## src/rtl/mem_arbiter_pkg.sv

```systemverilog
// mem_arbiter_pkg: shared CPU-side definitions for the SRAM arbiter.
//   - SRAM_ADDR_W : default SRAM address width (CPU addresses are zero-extended)
//   - CPU_DATA_W  : pipeline / SRAM data width
//   - arb_state_e : arbiter sequencer state encoding
//   - req_id_e    : requester identifiers (instruction fetch / MEM stage)
package mem_arbiter_pkg;

    localparam int unsigned SRAM_ADDR_W = 18;
    localparam int unsigned CPU_DATA_W  = 16;

    typedef enum logic [2:0] {
        ST_IDLE     = 3'd0,
        ST_RD       = 3'd1,
        ST_RD_DONE  = 3'd2,
        ST_WR_SETUP = 3'd3,
        ST_WR_PULSE = 3'd4,
        ST_WR_HOLD  = 3'd5
    } arb_state_e;

    typedef enum logic {
        REQ_IF  = 1'b0,
        REQ_MEM = 1'b1
    } req_id_e;

endpackage

```

## src/rtl/mem_arbiter_if.sv

```systemverilog
// mem_arbiter_if: pipeline-side request/response bundle of the SRAM arbiter.
//   master modport : pipeline (drives fetch and data requests, receives data,
//                    completion pulses and the stall toward the hazard unit)
//   slave modport  : mem_arbiter
interface mem_arbiter_if;
    import mem_arbiter_pkg::*;

    logic                  if_req_i;
    logic [CPU_DATA_W-1:0] if_addr_i;
    logic [CPU_DATA_W-1:0] if_rdata_o;
    logic                  if_ready_o;
    logic                  mem_req_i;
    logic                  mem_we_i;
    logic [CPU_DATA_W-1:0] mem_addr_i;
    logic [CPU_DATA_W-1:0] mem_wdata_i;
    logic [CPU_DATA_W-1:0] mem_rdata_o;
    logic                  mem_ready_o;
    logic                  stall_o;

    modport master (
        output if_req_i, if_addr_i, mem_req_i, mem_we_i, mem_addr_i, mem_wdata_i,
        input  if_rdata_o, if_ready_o, mem_rdata_o, mem_ready_o, stall_o
    );

    modport slave (
        input  if_req_i, if_addr_i, mem_req_i, mem_we_i, mem_addr_i, mem_wdata_i,
        output if_rdata_o, if_ready_o, mem_rdata_o, mem_ready_o, stall_o
    );

endinterface

```

## src/rtl/mem_arbiter_fetch_buf.sv

```systemverilog
// mem_arbiter_fetch_buf: one-entry fetch buffer (valid, tag, data) with hit compare.
//   CLK, RST        : clock, synchronous active-high reset (clears valid)
//   fill_en_i       : completed SRAM fetch; load tag/data and set valid
//   fill_tag_i/data : fetched address and word
//   inval_en_i      : a store is in its hold phase; clear valid on tag match
//   inval_addr_i    : store address
//   lookup_addr_i   : current fetch address
//   hit_o/hit_data_o: entry valid and tag equals lookup address, plus its data
module mem_arbiter_fetch_buf
    import mem_arbiter_pkg::*;
(
    input  logic                  CLK,
    input  logic                  RST,
    input  logic                  fill_en_i,
    input  logic [CPU_DATA_W-1:0] fill_tag_i,
    input  logic [CPU_DATA_W-1:0] fill_data_i,
    input  logic                  inval_en_i,
    input  logic [CPU_DATA_W-1:0] inval_addr_i,
    input  logic [CPU_DATA_W-1:0] lookup_addr_i,
    output logic                  hit_o,
    output logic [CPU_DATA_W-1:0] hit_data_o
);

    logic                  valid_q, valid_d;
    logic [CPU_DATA_W-1:0] tag_q, tag_d;
    logic [CPU_DATA_W-1:0] data_q, data_d;

    // Entry update: refill wins; a store to the tagged address invalidates.
    always_comb begin
        valid_d = valid_q;
        tag_d   = tag_q;
        data_d  = data_q;
        if (fill_en_i) begin
            valid_d = 1'b1;
            tag_d   = fill_tag_i;
            data_d  = fill_data_i;
        end else if (inval_en_i && (inval_addr_i == tag_q)) begin
            valid_d = 1'b0;
        end else begin
            valid_d = valid_q;
        end
    end

    // Entry registers.
    always_ff @(posedge CLK) begin
        if (RST) begin
            valid_q <= 1'b0;
            tag_q   <= {CPU_DATA_W{1'b0}};
            data_q  <= {CPU_DATA_W{1'b0}};
        end else begin
            valid_q <= valid_d;
            tag_q   <= tag_d;
            data_q  <= data_d;
        end
    end

    assign hit_o      = valid_q && (tag_q == lookup_addr_i);
    assign hit_data_o = data_q;

endmodule

```

## src/rtl/mem_arbiter.sv

```systemverilog
// mem_arbiter: arbitrates the single-port 16-bit SRAM between instruction fetch
// and the MEM stage (strict MEM priority) and sequences the SRAM protocol.
//   Parameters : ADDR_W (SRAM address width), WE_PULSE (WE_n low cycles, 1..3)
//   CLK, RST   : clock, synchronous active-high reset
//   cpu        : pipeline-side requests/responses and stall_o (mem_arbiter_if.slave)
//   sram_*     : registered address/write data, bus drive enable, read data in,
//                active-low CE/OE/WE strobes
// Build option: define MEM_ARBITER_FETCH_BUF_EN to add a one-entry fetch buffer
// that answers repeated fetches without touching the SRAM.
module mem_arbiter
    import mem_arbiter_pkg::*;
#(
    parameter int unsigned ADDR_W   = SRAM_ADDR_W,
    parameter int unsigned WE_PULSE = 1
) (
    input  logic                  CLK,
    input  logic                  RST,
    mem_arbiter_if.slave          cpu,
    output logic [ADDR_W-1:0]     sram_addr_o,
    output logic [CPU_DATA_W-1:0] sram_wdata_o,
    output logic                  sram_drive_o,
    input  logic [CPU_DATA_W-1:0] sram_rdata_i,
    output logic                  sram_ce_n_o,
    output logic                  sram_oe_n_o,
    output logic                  sram_we_n_o
);

    arb_state_e            state_q, state_d;
    req_id_e               gnt_id_q, gnt_id_d;
    logic [CPU_DATA_W-1:0] addr_q, addr_d;
    logic [1:0]            cnt_q, cnt_d;
    logic                  ce_n_q, ce_n_d, oe_n_q, oe_n_d, we_n_q, we_n_d;
    logic                  drive_q, drive_d;
    logic                  if_ready_q, if_ready_d, mem_ready_q, mem_ready_d;
    logic [CPU_DATA_W-1:0] if_rdata_q, if_rdata_d, mem_rdata_q, mem_rdata_d;
    logic [ADDR_W-1:0]     sram_addr_q, sram_addr_d;
    logic [CPU_DATA_W-1:0] sram_wdata_q, sram_wdata_d;

    logic                  if_pend_s, mem_pend_s, grant_s, buf_take_s;
    logic                  buf_hit_s;
    logic [CPU_DATA_W-1:0] buf_data_s;

    // A request whose ready is pulsing this cycle is finishing, not new.
    assign if_pend_s   = cpu.if_req_i  & ~if_ready_q;
    assign mem_pend_s  = cpu.mem_req_i & ~mem_ready_q;
    assign cpu.stall_o = (cpu.if_req_i & ~if_ready_q) | (cpu.mem_req_i & ~mem_ready_q);

`ifdef MEM_ARBITER_FETCH_BUF_EN
    mem_arbiter_fetch_buf u_fetch_buf (
        .CLK           (CLK),
        .RST           (RST),
        .fill_en_i     ((state_q == ST_RD) && (gnt_id_q == REQ_IF)),
        .fill_tag_i    (addr_q),
        .fill_data_i   (sram_rdata_i),
        .inval_en_i    (state_q == ST_WR_HOLD),
        .inval_addr_i  (addr_q),
        .lookup_addr_i (cpu.if_addr_i),
        .hit_o         (buf_hit_s),
        .hit_data_o    (buf_data_s)
    );
`else
    assign buf_hit_s  = 1'b0;
    assign buf_data_s = {CPU_DATA_W{1'b0}};
`endif

    // Next-state: arbitration in IDLE, then the fixed read/write sequences.
    always_comb begin
        state_d    = state_q;
        gnt_id_d   = gnt_id_q;
        addr_d     = addr_q;
        cnt_d      = cnt_q;
        grant_s    = 1'b0;
        buf_take_s = 1'b0;
        case (state_q)
            ST_IDLE: begin
                if (mem_pend_s) begin
                    grant_s  = 1'b1;
                    gnt_id_d = REQ_MEM;
                    addr_d   = cpu.mem_addr_i;
                    state_d  = cpu.mem_we_i ? ST_WR_SETUP : ST_RD;
                end else if (if_pend_s) begin
                    if (buf_hit_s) begin
                        // Buffered fetch: answer next cycle, SRAM stays idle.
                        buf_take_s = 1'b1;
                        state_d    = ST_IDLE;
                    end else begin
                        grant_s  = 1'b1;
                        gnt_id_d = REQ_IF;
                        addr_d   = cpu.if_addr_i;
                        state_d  = ST_RD;
                    end
                end else begin
                    state_d = ST_IDLE;
                end
            end
            ST_RD:       state_d = ST_RD_DONE;
            ST_RD_DONE:  state_d = ST_IDLE;
            ST_WR_SETUP: begin
                state_d = ST_WR_PULSE;
                cnt_d   = 2'(WE_PULSE - 1);
            end
            ST_WR_PULSE: begin
                if (cnt_q == 2'd0) begin
                    state_d = ST_WR_HOLD;
                end else begin
                    cnt_d = cnt_q - 2'd1;
                end
            end
            ST_WR_HOLD:  state_d = ST_IDLE;
            default:     state_d = ST_IDLE;
        endcase
    end

    // Outputs: every strobe/ready is decoded from the next state and registered.
    always_comb begin
        ce_n_d       = 1'b1;
        oe_n_d       = 1'b1;
        we_n_d       = 1'b1;
        drive_d      = 1'b0;
        if_ready_d   = 1'b0;
        mem_ready_d  = 1'b0;
        if_rdata_d   = if_rdata_q;
        mem_rdata_d  = mem_rdata_q;
        sram_addr_d  = sram_addr_q;
        sram_wdata_d = sram_wdata_q;
        if (grant_s) begin
            sram_addr_d = ADDR_W'(addr_d);
            if (gnt_id_d == REQ_MEM) begin
                sram_wdata_d = cpu.mem_wdata_i;
            end else begin
                sram_wdata_d = sram_wdata_q;
            end
        end else begin
            sram_addr_d = sram_addr_q;
        end
        case (state_d)
            ST_RD: begin
                ce_n_d = 1'b0;
                oe_n_d = 1'b0;
            end
            ST_RD_DONE: begin
                // Capture the bus at the end of RD for the granted requester.
                if (gnt_id_q == REQ_MEM) begin
                    mem_ready_d = 1'b1;
                    mem_rdata_d = sram_rdata_i;
                end else begin
                    if_ready_d = 1'b1;
                    if_rdata_d = sram_rdata_i;
                end
            end
            ST_WR_SETUP: begin
                ce_n_d  = 1'b0;
                drive_d = 1'b1;
            end
            ST_WR_PULSE: begin
                ce_n_d  = 1'b0;
                drive_d = 1'b1;
                we_n_d  = 1'b0;
            end
            ST_WR_HOLD: begin
                ce_n_d      = 1'b0;
                drive_d     = 1'b1;
                mem_ready_d = 1'b1;
            end
            ST_IDLE: begin
                if (buf_take_s) begin
                    if_ready_d = 1'b1;
                    if_rdata_d = buf_data_s;
                end else begin
                    if_ready_d = 1'b0;
                end
            end
            default: begin
                ce_n_d = 1'b1;
            end
        endcase
    end

    // State and output registers.
    always_ff @(posedge CLK) begin
        if (RST) begin
            state_q      <= ST_IDLE;
            gnt_id_q     <= REQ_IF;
            addr_q       <= {CPU_DATA_W{1'b0}};
            cnt_q        <= 2'd0;
            ce_n_q       <= 1'b1;
            oe_n_q       <= 1'b1;
            we_n_q       <= 1'b1;
            drive_q      <= 1'b0;
            if_ready_q   <= 1'b0;
            mem_ready_q  <= 1'b0;
            if_rdata_q   <= {CPU_DATA_W{1'b0}};
            mem_rdata_q  <= {CPU_DATA_W{1'b0}};
            sram_addr_q  <= {ADDR_W{1'b0}};
            sram_wdata_q <= {CPU_DATA_W{1'b0}};
        end else begin
            state_q      <= state_d;
            gnt_id_q     <= gnt_id_d;
            addr_q       <= addr_d;
            cnt_q        <= cnt_d;
            ce_n_q       <= ce_n_d;
            oe_n_q       <= oe_n_d;
            we_n_q       <= we_n_d;
            drive_q      <= drive_d;
            if_ready_q   <= if_ready_d;
            mem_ready_q  <= mem_ready_d;
            if_rdata_q   <= if_rdata_d;
            mem_rdata_q  <= mem_rdata_d;
            sram_addr_q  <= sram_addr_d;
            sram_wdata_q <= sram_wdata_d;
        end
    end

    assign cpu.if_ready_o  = if_ready_q;
    assign cpu.if_rdata_o  = if_rdata_q;
    assign cpu.mem_ready_o = mem_ready_q;
    assign cpu.mem_rdata_o = mem_rdata_q;
    assign sram_addr_o     = sram_addr_q;
    assign sram_wdata_o    = sram_wdata_q;
    assign sram_drive_o    = drive_q;
    assign sram_ce_n_o     = ce_n_q;
    assign sram_oe_n_o     = oe_n_q;
    assign sram_we_n_o     = we_n_q;

endmodule

```

## src/flat_wrapper.sv

```systemverilog
// flat-port wrapper written by rule: the top's interface ports become plain ports
module mem_arbiter_flat import mem_arbiter_pkg::*;
#(
    parameter int unsigned ADDR_W   = SRAM_ADDR_W,
    parameter int unsigned WE_PULSE = 1
)
  (CLK, RST, sram_addr_o, sram_wdata_o, sram_drive_o, sram_rdata_i, sram_ce_n_o, sram_oe_n_o, sram_we_n_o, cpu_if_req_i, cpu_if_addr_i, cpu_mem_req_i, cpu_mem_we_i, cpu_mem_addr_i, cpu_mem_wdata_i, cpu_if_rdata_o, cpu_if_ready_o, cpu_mem_rdata_o, cpu_mem_ready_o, cpu_stall_o);
  mem_arbiter_if cpu_i ();
  input  logic CLK;
  input  logic RST;
  output logic [ADDR_W-1:0] sram_addr_o;
  output logic [CPU_DATA_W-1:0] sram_wdata_o;
  output logic sram_drive_o;
  input  logic [CPU_DATA_W-1:0] sram_rdata_i;
  output logic sram_ce_n_o;
  output logic sram_oe_n_o;
  output logic sram_we_n_o;
  input wire logic [$bits(cpu_i.if_req_i)-1:0] cpu_if_req_i;
  input wire logic [$bits(cpu_i.if_addr_i)-1:0] cpu_if_addr_i;
  input wire logic [$bits(cpu_i.mem_req_i)-1:0] cpu_mem_req_i;
  input wire logic [$bits(cpu_i.mem_we_i)-1:0] cpu_mem_we_i;
  input wire logic [$bits(cpu_i.mem_addr_i)-1:0] cpu_mem_addr_i;
  input wire logic [$bits(cpu_i.mem_wdata_i)-1:0] cpu_mem_wdata_i;
  output wire logic [$bits(cpu_i.if_rdata_o)-1:0] cpu_if_rdata_o;
  output wire logic [$bits(cpu_i.if_ready_o)-1:0] cpu_if_ready_o;
  output wire logic [$bits(cpu_i.mem_rdata_o)-1:0] cpu_mem_rdata_o;
  output wire logic [$bits(cpu_i.mem_ready_o)-1:0] cpu_mem_ready_o;
  output wire logic [$bits(cpu_i.stall_o)-1:0] cpu_stall_o;
  assign cpu_i.if_req_i = cpu_if_req_i;
  assign cpu_i.if_addr_i = cpu_if_addr_i;
  assign cpu_i.mem_req_i = cpu_mem_req_i;
  assign cpu_i.mem_we_i = cpu_mem_we_i;
  assign cpu_i.mem_addr_i = cpu_mem_addr_i;
  assign cpu_i.mem_wdata_i = cpu_mem_wdata_i;
  assign cpu_if_rdata_o = cpu_i.if_rdata_o;
  assign cpu_if_ready_o = cpu_i.if_ready_o;
  assign cpu_mem_rdata_o = cpu_i.mem_rdata_o;
  assign cpu_mem_ready_o = cpu_i.mem_ready_o;
  assign cpu_stall_o = cpu_i.stall_o;
  mem_arbiter #(.ADDR_W(ADDR_W), .WE_PULSE(WE_PULSE)) u_core (.CLK(CLK), .RST(RST), .cpu(cpu_i), .sram_addr_o(sram_addr_o), .sram_wdata_o(sram_wdata_o), .sram_drive_o(sram_drive_o), .sram_rdata_i(sram_rdata_i), .sram_ce_n_o(sram_ce_n_o), .sram_oe_n_o(sram_oe_n_o), .sram_we_n_o(sram_we_n_o));
endmodule
```

## config.mk

```make
export PLATFORM = ihp-sg13g2
export DESIGN_NAME = mem_arbiter_flat
export DESIGN_NICKNAME = d
export VERILOG_FILES = /design/src/rtl/mem_arbiter_pkg.sv /design/src/rtl/mem_arbiter_if.sv /design/src/rtl/mem_arbiter_fetch_buf.sv /design/src/rtl/mem_arbiter.sv /design/src/flat_wrapper.sv
export SDC_FILE = /design/constraint.sdc
export NUM_CORES = 1
export LEC_CHECK = 0
export CAP_MARGIN = 20
export CORE_UTILIZATION = 50
export CTS_CLUSTER_DIAMETER = 100
export DETAILED_ROUTE_END_ITERATION = 6
export DONT_BUFFER_PORTS = 1
export GPL_TIMING_DRIVEN = 0
export PLACE_DENSITY = 0.72
export SYNTH_ARGS = -nofsm -noshare
export SYNTH_HDL_FRONTEND = slang
export SYNTH_SLANG_ARGS = --single-unit
```

## constraint.sdc

```tcl
create_clock -name CLK -period 1.1 [get_ports CLK]
set_clock_uncertainty 0.05 [all_clocks]
set_input_delay 0.055 -clock CLK [delete_from_list [all_inputs] [get_ports CLK]]
set_output_delay 0.055 -clock CLK [all_outputs]
set_load 0.05 [all_outputs]
```

* Word level (Yosys, flattened, before mapping)
Cells that the tools add are included.
Cells by class: eq/ne operators 9, mux-type cells 23, $add $sub $neg 1, reductions and logical operators 10, bitwise gates (word level) 7
Operator list (number):
- $mux W16 | 3
- $mux W1 | 13
- $pmux W3 S4 | 1
- $eq A3 B2 Y1 const B | 3
- $eq A3 B3 Y1 const B | 3
- $reduce_and A2 Y1 | 4
- $eq A3 B1 Y1 const B | 2
- $mux W3 | 2
- $mux W2 | 2
- $not A1 Y1 | 4
- $pmux W2 S2 | 1
- $reduce_or A4 Y1 | 1
- $logic_not A3 Y1 | 1
- $reduce_or A3 Y1 | 1
- $and A1 B1 Y1 | 2
- $logic_not A2 Y1 | 1
- $ne A2 B2 Y1 const B | 1
- $pmux W1 S2 | 1
- $reduce_bool A2 Y1 | 1
- $reduce_or A2 Y1 | 1
- $sub A2 B1 Y2 const B | 1
- $or A1 B1 Y1 | 1
Word-level totals: register bits 92, logic and storage cells 64, bits of input ports 69, output and inout port bits 73

* Longest topological paths before layout
Gate-level depths: netlist (run 1).
depth in word-level cells 8, depth in mapped cells 7, mapped depth without buffers 4

* Worst setup path before layout (run 1)
No wires, ideal clock.
path kind register -> register, start register u_core.mem_ready_q, in the netlist u_core.cpu.mem_ready_o, end register u_core.sram_addr_q[2], in the netlist u_core.sram_addr_o[2], setup slack -0.029 ns, setup time 0.123 ns, cell stages (with the launch flop) 7, required time 0.927 ns, arrival time 0.956 ns, period minus slack after synthesis 1.129 ns, path buffers 2, cells stage by stage dfrbpq_1 > nand2b_1 > buf_4 > buf_4 > mux2_1 > o21ai_1 > a21oi_1
On the way: word-level cells in the longest chain between the ends 4, elaborated cells on any way between the ends 6, classes of those cells mux: 4; bitwise: 2
RTL lines:
- from (decl) | RTL line mem_arbiter.sv:34 | logic if_ready_q, if_ready_d, mem_ready_q, mem_ready_d;
- from (signal assigned) | RTL line mem_arbiter.sv:206 | mem_ready_q <= mem_ready_d;
- $not A1 Y1 (*) | RTL line mem_arbiter.sv:45 | assign mem_pend_s = cpu.mem_req_i & ~mem_ready_q;
- $and A1 B1 Y1 (*) | RTL line mem_arbiter.sv:45
- $mux W16 / $mux W1 (equally long branches) | RTL line mem_arbiter.sv:76 | if (mem_pend_s) begin
- $mux W16 / $mux W1 (equally long branches) | RTL line mem_arbiter.sv:74 | case (state_q)
- to (signal assigned) | RTL line mem_arbiter.sv:194 | sram_addr_q <= {ADDR_W{1'b0}};
- to (signal assigned) | RTL line mem_arbiter.sv:209 | sram_addr_q <= sram_addr_d;
- to (decl) | RTL line mem_arbiter.sv:36 | logic [ADDR_W-1:0] sram_addr_q, sram_addr_d;
Every way passes the cells marked *; elsewhere a longest branch is shown, timed or not. A chain may end at the register's enable or synchronous reset.

* Worst setup path in the final report (run 1)
start register u_core.mem_ready_q, in the netlist u_core.cpu.mem_ready_o, end register u_core.sram_addr_q[6], in the netlist u_core.sram_addr_o[6]
The elaborated chain is that of the path after synthesis.

==> results of run 1 <==
## registers in the layout, summed over array words and instances, names as in the netlist
register	flops
u_core.sram_drive_o	1
u_core.cpu.if_ready_o	1
u_core.cpu.if_rdata_o	16
u_core.sram_ce_n_o	1
u_core.sram_we_n_o	1
u_core.state_q	3
u_core.sram_wdata_o	16
u_core.sram_oe_n_o	1
u_core.sram_addr_o	16
u_core.cpu.mem_ready_o	1
u_core.cpu.mem_rdata_o	16
u_core.gnt_id_q	1
u_core.cnt_q	2
## cell type report
cell class / instances / area share
Inverter: 20 / 0.0118
Tie cell: 78 / 0.0614
Clock buffer: 17 / 0.0425
Clock inverter: 4 / 0.00236
Sequential cell: 76 / 0.405
Multi-Input combinational cell: 232 / 0.250
Timing Repair Buffer: 111 / 0.191
Buffer: 24 / 0.0364
## Yosys cell counts
| cell | number | area [sq um] |
|---|---|---|
| and2_1 | 2 | 18.1 |
| a21o_1 | 1 | 12.7 |
| nor4_1 | 2 | 21.8 |
| buf_1 | 10 | 72.6 |
| nand3b_1 | 1 | 12.7 |
| nor2b_2 | 1 | 12.7 |
| dfrbpq_1 | 76 | 3720 |
| nor3_1 | 1 | 9.07 |
| buf_2 | 8 | 72.6 |
| tielo | 1 | 7.26 |
| a22oi_1 | 3 | 32.5 |
| tiehi | 1 | 7.26 |
| buf_4 | 3 | 43.5 |
| a21oi_1 | 70 | 635 |
| nand2_2 | 1 | 10.9 |
| buf_8 | 6 | 142 |
| or2_1 | 1 | 9.07 |
| mux2_1 | 16 | 290 |
| nor2b_1 | 2 | 18.1 |
| inv_1 | 20 | 109 |
| nor3_2 | 3 | 49.0 |
| nor2_1 | 7 | 50.8 |
| nand2_1 | 82 | 595 |
| o21ai_1 | 18 | 163 |
| nand2b_1 | 21 | 191 |
## critical path, cell delays in order (launching register included)
cell,delay (ns)
dfrbpq_2,0.28
nand2b_2,0.16
buf_8,0.09
buf_1,0.07
mux2_1,0.16
o21ai_1,0.11
a21oi_1,0.06
## worst max path at each step
stage | to | slack [ns]
global route | u_core.cpu.mem_rdata_o[8]$_SDFFE_PP0P_ | -0.04
finish | u_core.sram_addr_o[6]$_SDFFE_PP0P_ | 0.0004
CTS | u_core.cpu.if_rdata_o[14]$_SDFFE_PP0P_ | 0.0002
floorplan | u_core.sram_ce_n_o$_SDFF_PP1_ | 0.05
global placement | u_core.sram_ce_n_o$_SDFF_PP1_ | -0.08
detailed placement | u_core.cpu.mem_rdata_o[11]$_SDFFE_PP0P_ | -0.35
## timing repair
| action | in CTS | in global routing |
|---|---|---|
| pin swaps | 8 | 14 |
| setup endpoints to repair | 69 | 69 |
| setup buffers | 14 | 11 |
| hold endpoints to repair | 70 | 0 |
| hold buffers | 68 | 0 |
| gates resized for setup | 39 | 61 |
## per-stage QoR
step / setup WS (ns) / hold WS, ns / util / TNS, ns
2_1_floorplan: 0.0535 / 0.111 / - / 0
3_3_place_gp: -0.0848 / 0.112 / 0.560 / -0.705
3_5_place_dp: -0.345 / 0.115 / 0.570 / -10.96
4_1_cts: 0.000203 / 0.000743 / 0.720 / 0
5_1_grt: -0.0398 / 0.0271 / 0.752 / -0.763
6_report: 0.000391 / 0.00486 / 0.752 / 0
## routing by layer
layer	wire (um)	global-route usage	vias to the layer above	share of wire
Metal1	-	-	1562	-
Metal2	8610	0.251	1381	0.57
Metal4	409	0.000852	0	0.027
Metal3	6120	0.135	94	0.40
Metal5	0	0	-	0
## cells in the final DEF (no fill, tap or decap), drive strengths merged
cell type	synthesis	routed
buf	27	84
nand2	83	83
tiehi	1	76
dfrbpq	76	76
a21oi	70	70
dlygate4sd3	0	68
inv	20	24
nand2b	21	21
o21ai	18	18
mux2	16	16
nor2	7	7
nor3	4	4
nor2b	3	3
a22oi	3	3
and2	2	2
tielo	1	2
nor4	2	2
or2	1	1
a21o	1	1
nand3b	1	1
## power groups by stage
stage / Sequential (mW) / Clock [mW] / Combinational (mW)
6_report: 4.47 / 1.81 / 1.01
5_1_grt: 4.49 / 1.97 / 1.09
4_1_cts: 4.47 / 1.86 / 0.867
3_5_place_dp: 4.51 / 0 / 0.600
3_3_place_gp: 4.50 / 0 / 0.556
2_1_floorplan: 4.45 / 0 / 0.472
## logic make-up after synthesis
kind of cell | after synthesis
and+or+nand+nor | 124
AOI/OAI and AO/OA | 92
DFF | 76
buffers and inverters | 47
muxes | 16
other | 2
==> results by group, run 1 <==
Critical path
  • Peak fanout along the critical path: 3
  • Critical path arrival: 1.26 ns
  • Worst R2R End: u_core.sram_addr_o[6]$_SDFFE_PP0P_
  • Critical Path Start: u_core.cpu.mem_ready_o$_SDFF_PP0_
  • R2R setup slack: 0.0004 ns
  • Worst path required time: 1.26 ns
  • Critical Path End Type: register
  • RR Startpoint: u_core.cpu.mem_ready_o$_SDFF_PP0_
  • Worst setup SP type: register
  • Crit Path Class: register to register
  • Reg2reg path depth: 6

Die
  • Die height: 147 um
  • # Taps: 0
  • DIE AREA: 21700 sq um
  • Starting density of the core: 0.515
  • Die Span X: 147 um
  • Std-Cell Rows: 29
  • Core area: 12300 sq um
  • IO Pins: 142

Final layout
  • Area of the multi-input gates: 2310 sq um
  • Final nets: 629
  • Reg area: 3730 sq um
  • Synth-to-layout area growth: 46.1%
  • Post-route design area: 9220 sq um
  • Fillers: 492
  • Share of cells above drive strength 1: 0.185
  • Non-filler cells, final: 562
  • N_diodes: 0

Pwr
  • Total Power: 7.29 mW
  • Internal Power: 5.70 mW
  • Sw Ratio: 0.218
  • Cell Pwr Density: 791 nW/um^2
  • P_sw: 1.59 mW
  • Combinational power share: 0.139
  • Leakage: 274 nW
  • Clock power frac: 0.249
  • Flop pwr share: 0.612
  • Peak supply drop: 9950 uV

Clock tree
  • CTS Sinks: 76
  • CTS max path bufs: 2
  • Worst-skew pair later-pin latency: 0.33 ns
  • CTS buffer count: 17
  • Worst-path clk slew: 0.03 ns
  • CTS tree: done
  • Root Buffer: buf_4
  • H-tree depth: 4

Place
  • RePlAce Congestion: 0.516
  • Dpl cell area: 6990 sq um
  • I/O Buffers: 0
  • Dpl cells: 451
  • DP Wirelength: 10.5 mm

Timing
  • Slew at the pin closest to its max-slew limit: 0.270 ns
  • Slew headroom: 0.892
  • RSZ-0062 raised after global routing: yes
  • Fin crit share: 1.00
  • Setup Viol. Count Final: 0
  • Slew Limit Fails: 0
  • Pins over their fanout limit: 1
  • Achievable frequency: 909 MHz
  • Crit path time final: 1.10 ns
  • Final Hold Fails: 0

Synthesis
  • Mux contribution to synthesized area: 0.0460
  • Register area share after synthesis: 0.590
  • Cells after Synth: 357
  • Post-Syn Area per Cell: 17.7 sq um
  • Simple-gate portion of the synthesized area: 0.158
  • YS warnings: 1
  • XOR/XNOR share of the synthesized area: 0
  • Main combinational cell family by area after synthesis: simple AND/OR/NAND/NOR gates
  • Compound-gate portion of the synthesized area: 0.134
  • Post-Syn Area: 6310 sq um
  • Unique masters post-synth: 25
  • Synth Register Bits: 76

Detailed routing
  • WL final: 15.1 mm
  • Pre-antenna DRT Iters: 4
  • Via density per instance: 5.40
  • Vias: 3037
  • Routed length per instance: 26.9 um
  • Starting DRT DRC Count: 134
  • Residual DRC count: 0
  • Antenna-violating nets left: 0

Worst hold path
  • HP Start: RST
  • Hold Path Class: input port to register
  • Worst hold stages: 4
  • Worst Hold End: u_core.sram_addr_o[13]$_SDFFE_PP0P_

Global routing
  • Initial antenna violation count: 0
  • Overflow after GRT: 0
  • Number of global-route vias before repair: 2968
  • Total Routing Usage GR: 0.0931
  • Global-route wire length before repair: 22.1 mm
  • Largest net degree at the start of global routing: 17

Outcome
  • Status: finished with violations
  • Failing checks: fanout limit

Flow run
  • Max_cap viols: 0
No activity file was read; power rests on OpenSTA's default activity.
==> run 2: changes to the inputs <==
==> constraint.sdc (replaced) <==
create_clock -name CLK -period 1.1 [get_ports CLK]
set_clock_uncertainty 0.05 [all_clocks]
set_input_delay 0.11 -clock CLK [delete_from_list [all_inputs] [get_ports CLK]]
set_output_delay 0.11 -clock CLK [all_outputs]
set_load 0.05 [all_outputs]
==> results by group, run 2 (synthesis gave the netlist of run 1 again) <==
Outcome
  • Status: finished with violations
  • Failing checks: fanout limit, setup timing

Die
  • Starting density of the core: 0.515 (unchanged)
  • Die Span X: 147 um (unchanged)
  • IO Pins: 142 (unchanged)
  • Std-Cell Rows: 29 (unchanged)
  • DIE AREA: 21700 sq um (unchanged)
  • Core area: 12300 sq um (unchanged)
  • # Taps: 0 (unchanged)
  • Die height: 147 um (unchanged)

Detailed routing
  • Vias: 2991 (-1.5%)
  • Via density per instance: 5.33 (-1.3%)
  • Metal2 Wirelength: 8.20 mm (-4.8%)
  • Metal4 WL post-DR: 496 um (+21%)
  • WL final: 14.8 mm (-2.0%)
  • Pre-antenna DRT Iters: 4 (unchanged)
  • Starting DRT DRC Count: 117 (-13%)
  • Metal3 Wirelength: 6.15 mm (+0.44%)
  • Routed length per instance: 26.5 um (-1.8%)
  • Antenna-violating nets left: 0 (unchanged)
  • Residual DRC count: 0 (unchanged)

Final layout
  • Final Core Density: 0.749 (-0.00311)
  • Most frequent cells in the layout: tiehi (76), dfrbpq_1 (71), dlygate4sd3_1 (65), nand2_1 (63), a21oi_1 (55)
  • N_diodes: 0 (unchanged)
  • Final nets: 628 (-0.16%)
  • Share of cells above drive strength 1: 0.185 (+0.000330)
  • Synth-to-layout area growth: 45.5%
  • Non-filler cells, final: 561 (-0.18%)
  • Commonest non-fill, non-tap cell in the layout: tiehi

Timing
  • Fin Hold WS: 0.0364 ns (+0.0315 ns)
  • Final Hold Fails: 0 (unchanged)
  • Slew headroom: 0.893 (about the same)
  • Crit path time final: 1.11 ns (+0.0100 ns)
  • RSZ-0062 raised after global routing: yes
  • Achievable frequency: 901 MHz (-0.90%)
  • Fin crit share: 1.01 (+0.00909)
  • Slew Limit Fails: 0 (unchanged)
  • Slew at the pin closest to its max-slew limit: 0.269 ns (-0.000877 ns)
  • Setup Viol. Count Final: 1 (+1)
  • Final worst slack: -0.00960 ns (-0.0100 ns)
  • Pins over their fanout limit: 1 (unchanged)

Clock tree
  • CTS tree: done
  • CTS buffer count: 17 (unchanged)
  • H-tree depth: 4 (unchanged)
  • Root Buffer: buf_4
  • CTS Sinks: 76 (unchanged)
  • Worst-path clk slew: 0.03 ns (about the same)
  • CTS max path bufs: 2 (unchanged)
  • Worst-skew pair later-pin latency: 0.33 ns (about the same)

Flow run
  • Max_cap viols: 0 (unchanged)

Critical path
  • Crit path cell chain: nor2b_2 -> or2_2
  • CP max-delay cell: dfrbpq_2
  • Peak fanout along the critical path: 5 (+2)
  • Critical path arrival: 0.95 ns (-0.31 ns)
  • Delay-heaviest family, CP: simple AND/OR/NAND/NOR gates
  • Critical Path End Type: primary output
  • Crit Path Class: register to primary output
  • Crit-path max cell delay: 0.28 ns (about the same)
  • Worst setup SP type: register
  • Worst path required time: 0.94 ns (-0.32 ns)
  • Worst Path Buf+Inv: 0 (-2)

Place
  • Pre-CTS WS: -0.345 ns (unchanged)
  • DP Wirelength: 10.5 mm (unchanged)
  • RePlAce Congestion: 0.516 (unchanged)
  • I/O Buffers: 0 (unchanged)
  • Dpl cells: 451 (unchanged)

Pwr
  • Total Power: 7.29 mW (about the same)
  • Peak supply drop: 20800 uV (+110%)
  • Leakage: 273 nW (-0.18%)
  • Cell Pwr Density: 794 nW/um^2 (+0.41%)

Global routing
  • Overflow after GRT: 0 (unchanged)
  • Initial antenna violation count: 0 (unchanged)
  • Total Routing Usage GR: 0.0914 (-0.00171)
  • Global-route wire length before repair: 21.7 mm (-1.7%)
  • Number of global-route vias before repair: 2968 (unchanged)
  • Largest net degree at the start of global routing: 17 (unchanged)

Worst hold path
  • Hold Path Class: input port to register
==> run 2: cell types whose count changed in the layout (fill, tap and decap cells not counted), sizes merged <==
cell and change:
buf +2, dlygate4sd3 -3
==> run 2: metal layers <==
layer	vias to the layer above	share of wire	GRT usage
Metal1	1557	-	-
Metal2	1358	0.55	0.244
Metal3	76	0.41	0.135
Metal4	0	0.033	0.000213
Metal5	-	0	0
==> run 2: cell type report <==
| cell class | count | area [sq um] |
|---|---|---|
| plain buffers | 25 | 359 |
| clock buffers | 17 | 392 |
| clock inverters | 4 | 21.8 |
| fillers | 507 | 3080 |
| inverters | 20 | 109 |
| multi-input cells | 232 | 2310 |
| flip-flops and latches | 76 | 3730 |
| tie cells | 78 | 566 |
| repair buffers | 109 | 1690 |
==> run 2: power breakdown <==
group / internal, mW / switching, mW
clock: 1.11 / 0.706
sequential: 4.02 / 0.445
combinational: 0.580 / 0.435
total: 5.71 / 1.59
==> run 2: through the flow <==
| stage | setup TNS [ns] | cell area [sq um] |
|---|---|---|
| final | -0.00960 | 9180 |
| after global routing | -0.501 | 9180 |
| after CTS | -0.0200 | 8770 |
| after detailed placement | -11.03 | 6990 |
| after global placement | -0.705 | 6860 |
| after floorplan | 0 | 6860 |
==> run 2: timing repair <==
| action | 4_1_cts | 5_1_grt |
|---|---|---|
| endpoints found under the setup margin | 69 | 66 |
| hold endpoints to repair | 67 | 0 |
| hold buffers | 65 | 0 |
| setup buffers | 14 | 12 |
| gates resized for setup | 39 | 58 |
| gates cloned | 0 | 0 |
| pin swaps | 10 | 20 |
==> run 2: final timing paths <==
path	cells past startpoint	start	end	slack (ns)
worst max-delay path	2	u_core.cpu.mem_ready_o$_SDFF_PP0_	cpu_stall_o	-0.01
worst min-delay path	3	RST	u_core.cpu.mem_ready_o$_SDFF_PP0_	0.04
worst max register to register	6	u_core.cpu.mem_ready_o$_SDFF_PP0_	u_core.sram_addr_o[2]$_SDFFE_PP0P_	0.02
worst min register to register	1	u_core.state_q[2]$_SDFF_PP0_	u_core.state_q[1]$_SDFF_PP0_	0.26
==> run 2: worst register-to-register path, stage by stage, from the launching register on <==
cell and delay [ns]:
dfrbpq_2 0.28, nand2b_2 0.17, buf_8 0.10, buf_16 0.07, mux2_1 0.15, o21ai_1 0.10
a21oi_1 0.05
==> run 3: changes to the inputs <==
--- a/config.mk
+++ b/config.mk
@@ -12,6 +12,7 @@
 export DONT_BUFFER_PORTS = 1
 export GPL_TIMING_DRIVEN = 0
 export PLACE_DENSITY = 0.72
+export REMOVE_ABC_BUFFERS = 1
 export SYNTH_ARGS = -nofsm -noshare
 export SYNTH_HDL_FRONTEND = slang
 export SYNTH_SLANG_ARGS = --single-unit
==> constraint.sdc (replaced) <==
create_clock -name CLK -period 1.2 [get_ports CLK]
set_clock_uncertainty 0.05 [all_clocks]
set_input_delay 0.12 -clock CLK [delete_from_list [all_inputs] [get_ports CLK]]
set_output_delay 0.12 -clock CLK [all_outputs]
set_load 0.05 [all_outputs]
==> results by group, run 3 (synthesis gave the netlist of run 1 again) <==
Outcome
  • Status: finished with violations
  • Failing checks: fanout limit

Die
  • Die Span X: 147 um (unchanged)
  • Die height: 147 um (unchanged)
  • DIE AREA: 21700 sq um (unchanged)
  • IO Pins: 142 (unchanged)
  • # Taps: 0 (unchanged)
  • Starting density of the core: 0.515 (unchanged)
  • Core area: 12300 sq um (unchanged)
  • Std-Cell Rows: 29 (unchanged)

Detailed routing
  • Routed length per instance: 27.0 um (+2.2%)
  • Starting DRT DRC Count: 195 (+67%)
  • Pre-antenna DRT Iters: 4 (unchanged)
  • WL final: 14.2 mm (-4.0%)
  • Antenna-violating nets left: 0 (unchanged)
  • Residual DRC count: 0 (unchanged)
  • Via density per instance: 5.45 (+2.2%)
  • Vias: 2871 (-4.0%)

Final layout
  • Most frequent cells in the layout: nand2_1 (82), tiehi (76), dfrbpq_1 (72), a21oi_1 (70), dlygate4sd3_1 (68)
  • N_diodes: 0 (unchanged)
  • Synth-to-layout area growth: 33.6%
  • Final Core Density: 0.687 (-0.0616)
  • Share of cells above drive strength 1: 0.0968 (-0.0886)
  • Fillers: 579 (+14%)
  • Commonest non-fill, non-tap cell in the layout: nand2_1
  • Final nets: 594 (-5.4%)

Timing
  • Slew headroom: 0.876 (-0.0163)
  • Slew Limit Fails: 0 (unchanged)
  • Crit path time final: 1.14 ns
  • Pins over their fanout limit: 2 (+1)
  • Achievable frequency: 875 MHz
  • Final worst slack: 0.0570 ns (+0.0666 ns)
  • Slew at the pin closest to its max-slew limit: 0.310 ns (+0.0409 ns)
  • Final Hold Fails: 0 (unchanged)
  • Setup Viol. Count Final: 0 (-1)
  • Fin crit share: 0.952

Critical path
  • Most used cell, CP: buf_4
  • Critical path arrival: 1.30 ns (+0.35 ns)
  • Critical Path End Type: register
  • Crit path cell chain: nor2b_2 -> buf_1 -> and2_2 -> buf_4 -> buf_4 -> nand2_1 -> a21oi_1
  • Crit Path Class: register to register
  • Worst path required time: 1.35 ns (+0.41 ns)
  • Delay-heaviest family, CP: buffers and inverters
  • Crit-path max cell delay: 0.26 ns (-0.02 ns)
  • Worst Path Buf+Inv: 3 (+3)
  • Worst setup SP type: register
  • CP max-delay cell: dfrbpq_2
  • Peak fanout along the critical path: 8 (+3)

Clock tree
  • Root Buffer: buf_4
  • H-tree depth: 4 (unchanged)
  • Worst-path clk slew: 0.03 ns (about the same)
  • Worst-skew pair later-pin latency: 0.33 ns (about the same)
  • CTS Sinks: 76 (unchanged)
  • CTS max path bufs: 2 (unchanged)
  • CTS tree: done
  • CTS buffer count: 17 (unchanged)

Global routing
  • Largest net degree at the start of global routing: 60 (+43)
  • Total Routing Usage GR: 0.0856 (-0.00583)
  • Overflow after GRT: 0 (unchanged)
  • Initial antenna violation count: 0 (unchanged)
  • Number of global-route vias before repair: 2741 (-7.6%)
  • Global-route wire length before repair: 20.1 mm (-7.5%)

Place
  • RePlAce Congestion: 0.510 (-1.1%)
  • I/O Buffers: 0 (unchanged)
  • Pre-CTS WS: -0.284 ns (+0.0612 ns)
  • DP Wirelength: 9.65 mm (-7.8%)

Pwr
  • Cell Pwr Density: 765 nW/um^2 (-3.7%)
  • Peak supply drop: 9690 uV (-53%)
  • Leakage: 298 nW (+8.9%)

Worst hold path
  • Hold Path Class: input port to register

Flow run
  • Max_cap viols: 0 (unchanged)
## run 3: cell types whose count changed in the layout (fill, tap and decap cells not counted), moves of 3 or more
cell | before | now
buf_1 | 31 | 11
nand2_1 | 63 | 82
nand2_2 | 20 | 1
a21oi_1 | 55 | 70
a21oi_2 | 15 | 0
buf_8 | 31 | 17
buf_16 | 5 | 1
dlygate4sd3_1 | 65 | 68
## run 3: final timing paths
| kind | slack, ns | cells past startpoint | start | endpoint |
|---|---|---|---|---|
| worst max-delay path | 0.06 | 7 | u_core.cpu.mem_ready_o$_SDFF_PP0_ | u_core.sram_wdata_o[3]$_SDFFE_PP0P_ |
| worst min-delay path | 0.03 | 4 | cpu_if_req_i | u_core.gnt_id_q$_SDFF_PP0_ |
| worst max register to register | 0.06 | 7 | u_core.cpu.mem_ready_o$_SDFF_PP0_ | u_core.sram_wdata_o[3]$_SDFFE_PP0P_ |
| worst min register to register | 0.27 | 2 | u_core.cnt_q[1]$_SDFFE_PP0P_ | u_core.cnt_q[1]$_SDFFE_PP0P_ |
## run 3: area by class of cell
type / instances / area, sq um / share of cell area
tie: 78 / 566 / 0.0672
inverter: 20 / 109 / 0.0129
multi-input combinational: 232 / 2140 / 0.254
sequential: 76 / 3730 / 0.443
clock buffer: 17 / 392 / 0.0465
clock inverter: 4 / 21.8 / 0.00258
timing repair buffer: 100 / 1460 / 0.174
## run 3: report_power, final
part | total [mW] | internal (mW) | switching, mW
clock network | 1.67 | 1.01 | 0.655
registers | 4.10 | 3.69 | 0.409
logic | 0.685 | 0.349 | 0.336
total | 6.45 | 5.05 | 1.40
## run 3: per-layer routing
layer   routed length [um]  share of wire  track usage
Metal2                8300           0.58        0.234
Metal5                  20         0.0014            0
Metal4                 418          0.029      0.00298
Metal3                5510           0.39        0.119
## run 3: timing repair
item / 4_1_cts / 5_1_grt
pin swaps: 2 / 1
cloned: 0 / 0
gates resized for setup: 16 / 20
hold buffers: 45 / 24
endpoints found under the setup margin: 57 / 48
endpoints found under the hold margin: 76 / 58
setup buffers: 4 / 3
## run 3: through the flow
step	cells	hold slack, ns	area, sq um	power (mW)	setup TNS (ns)
after floorplan	406	0.123	6530	4.41	-8.60
after global placement	406	0.145	6530	4.52	-24.39
after detailed placement	430	0.150	6700	4.57	-5.91
after CTS	500	-0.204	7920	6.36	-0.00580
after global routing	527	0.0123	8430	6.68	-0.0489
final	527	0.0308	8430	6.45	0
## run 3: worst min-delay path: stages
cell and delay (ns):
nor2b_2 0.08, a21oi_1 0.07, nor2_1 0.04, nor2_1 0.05
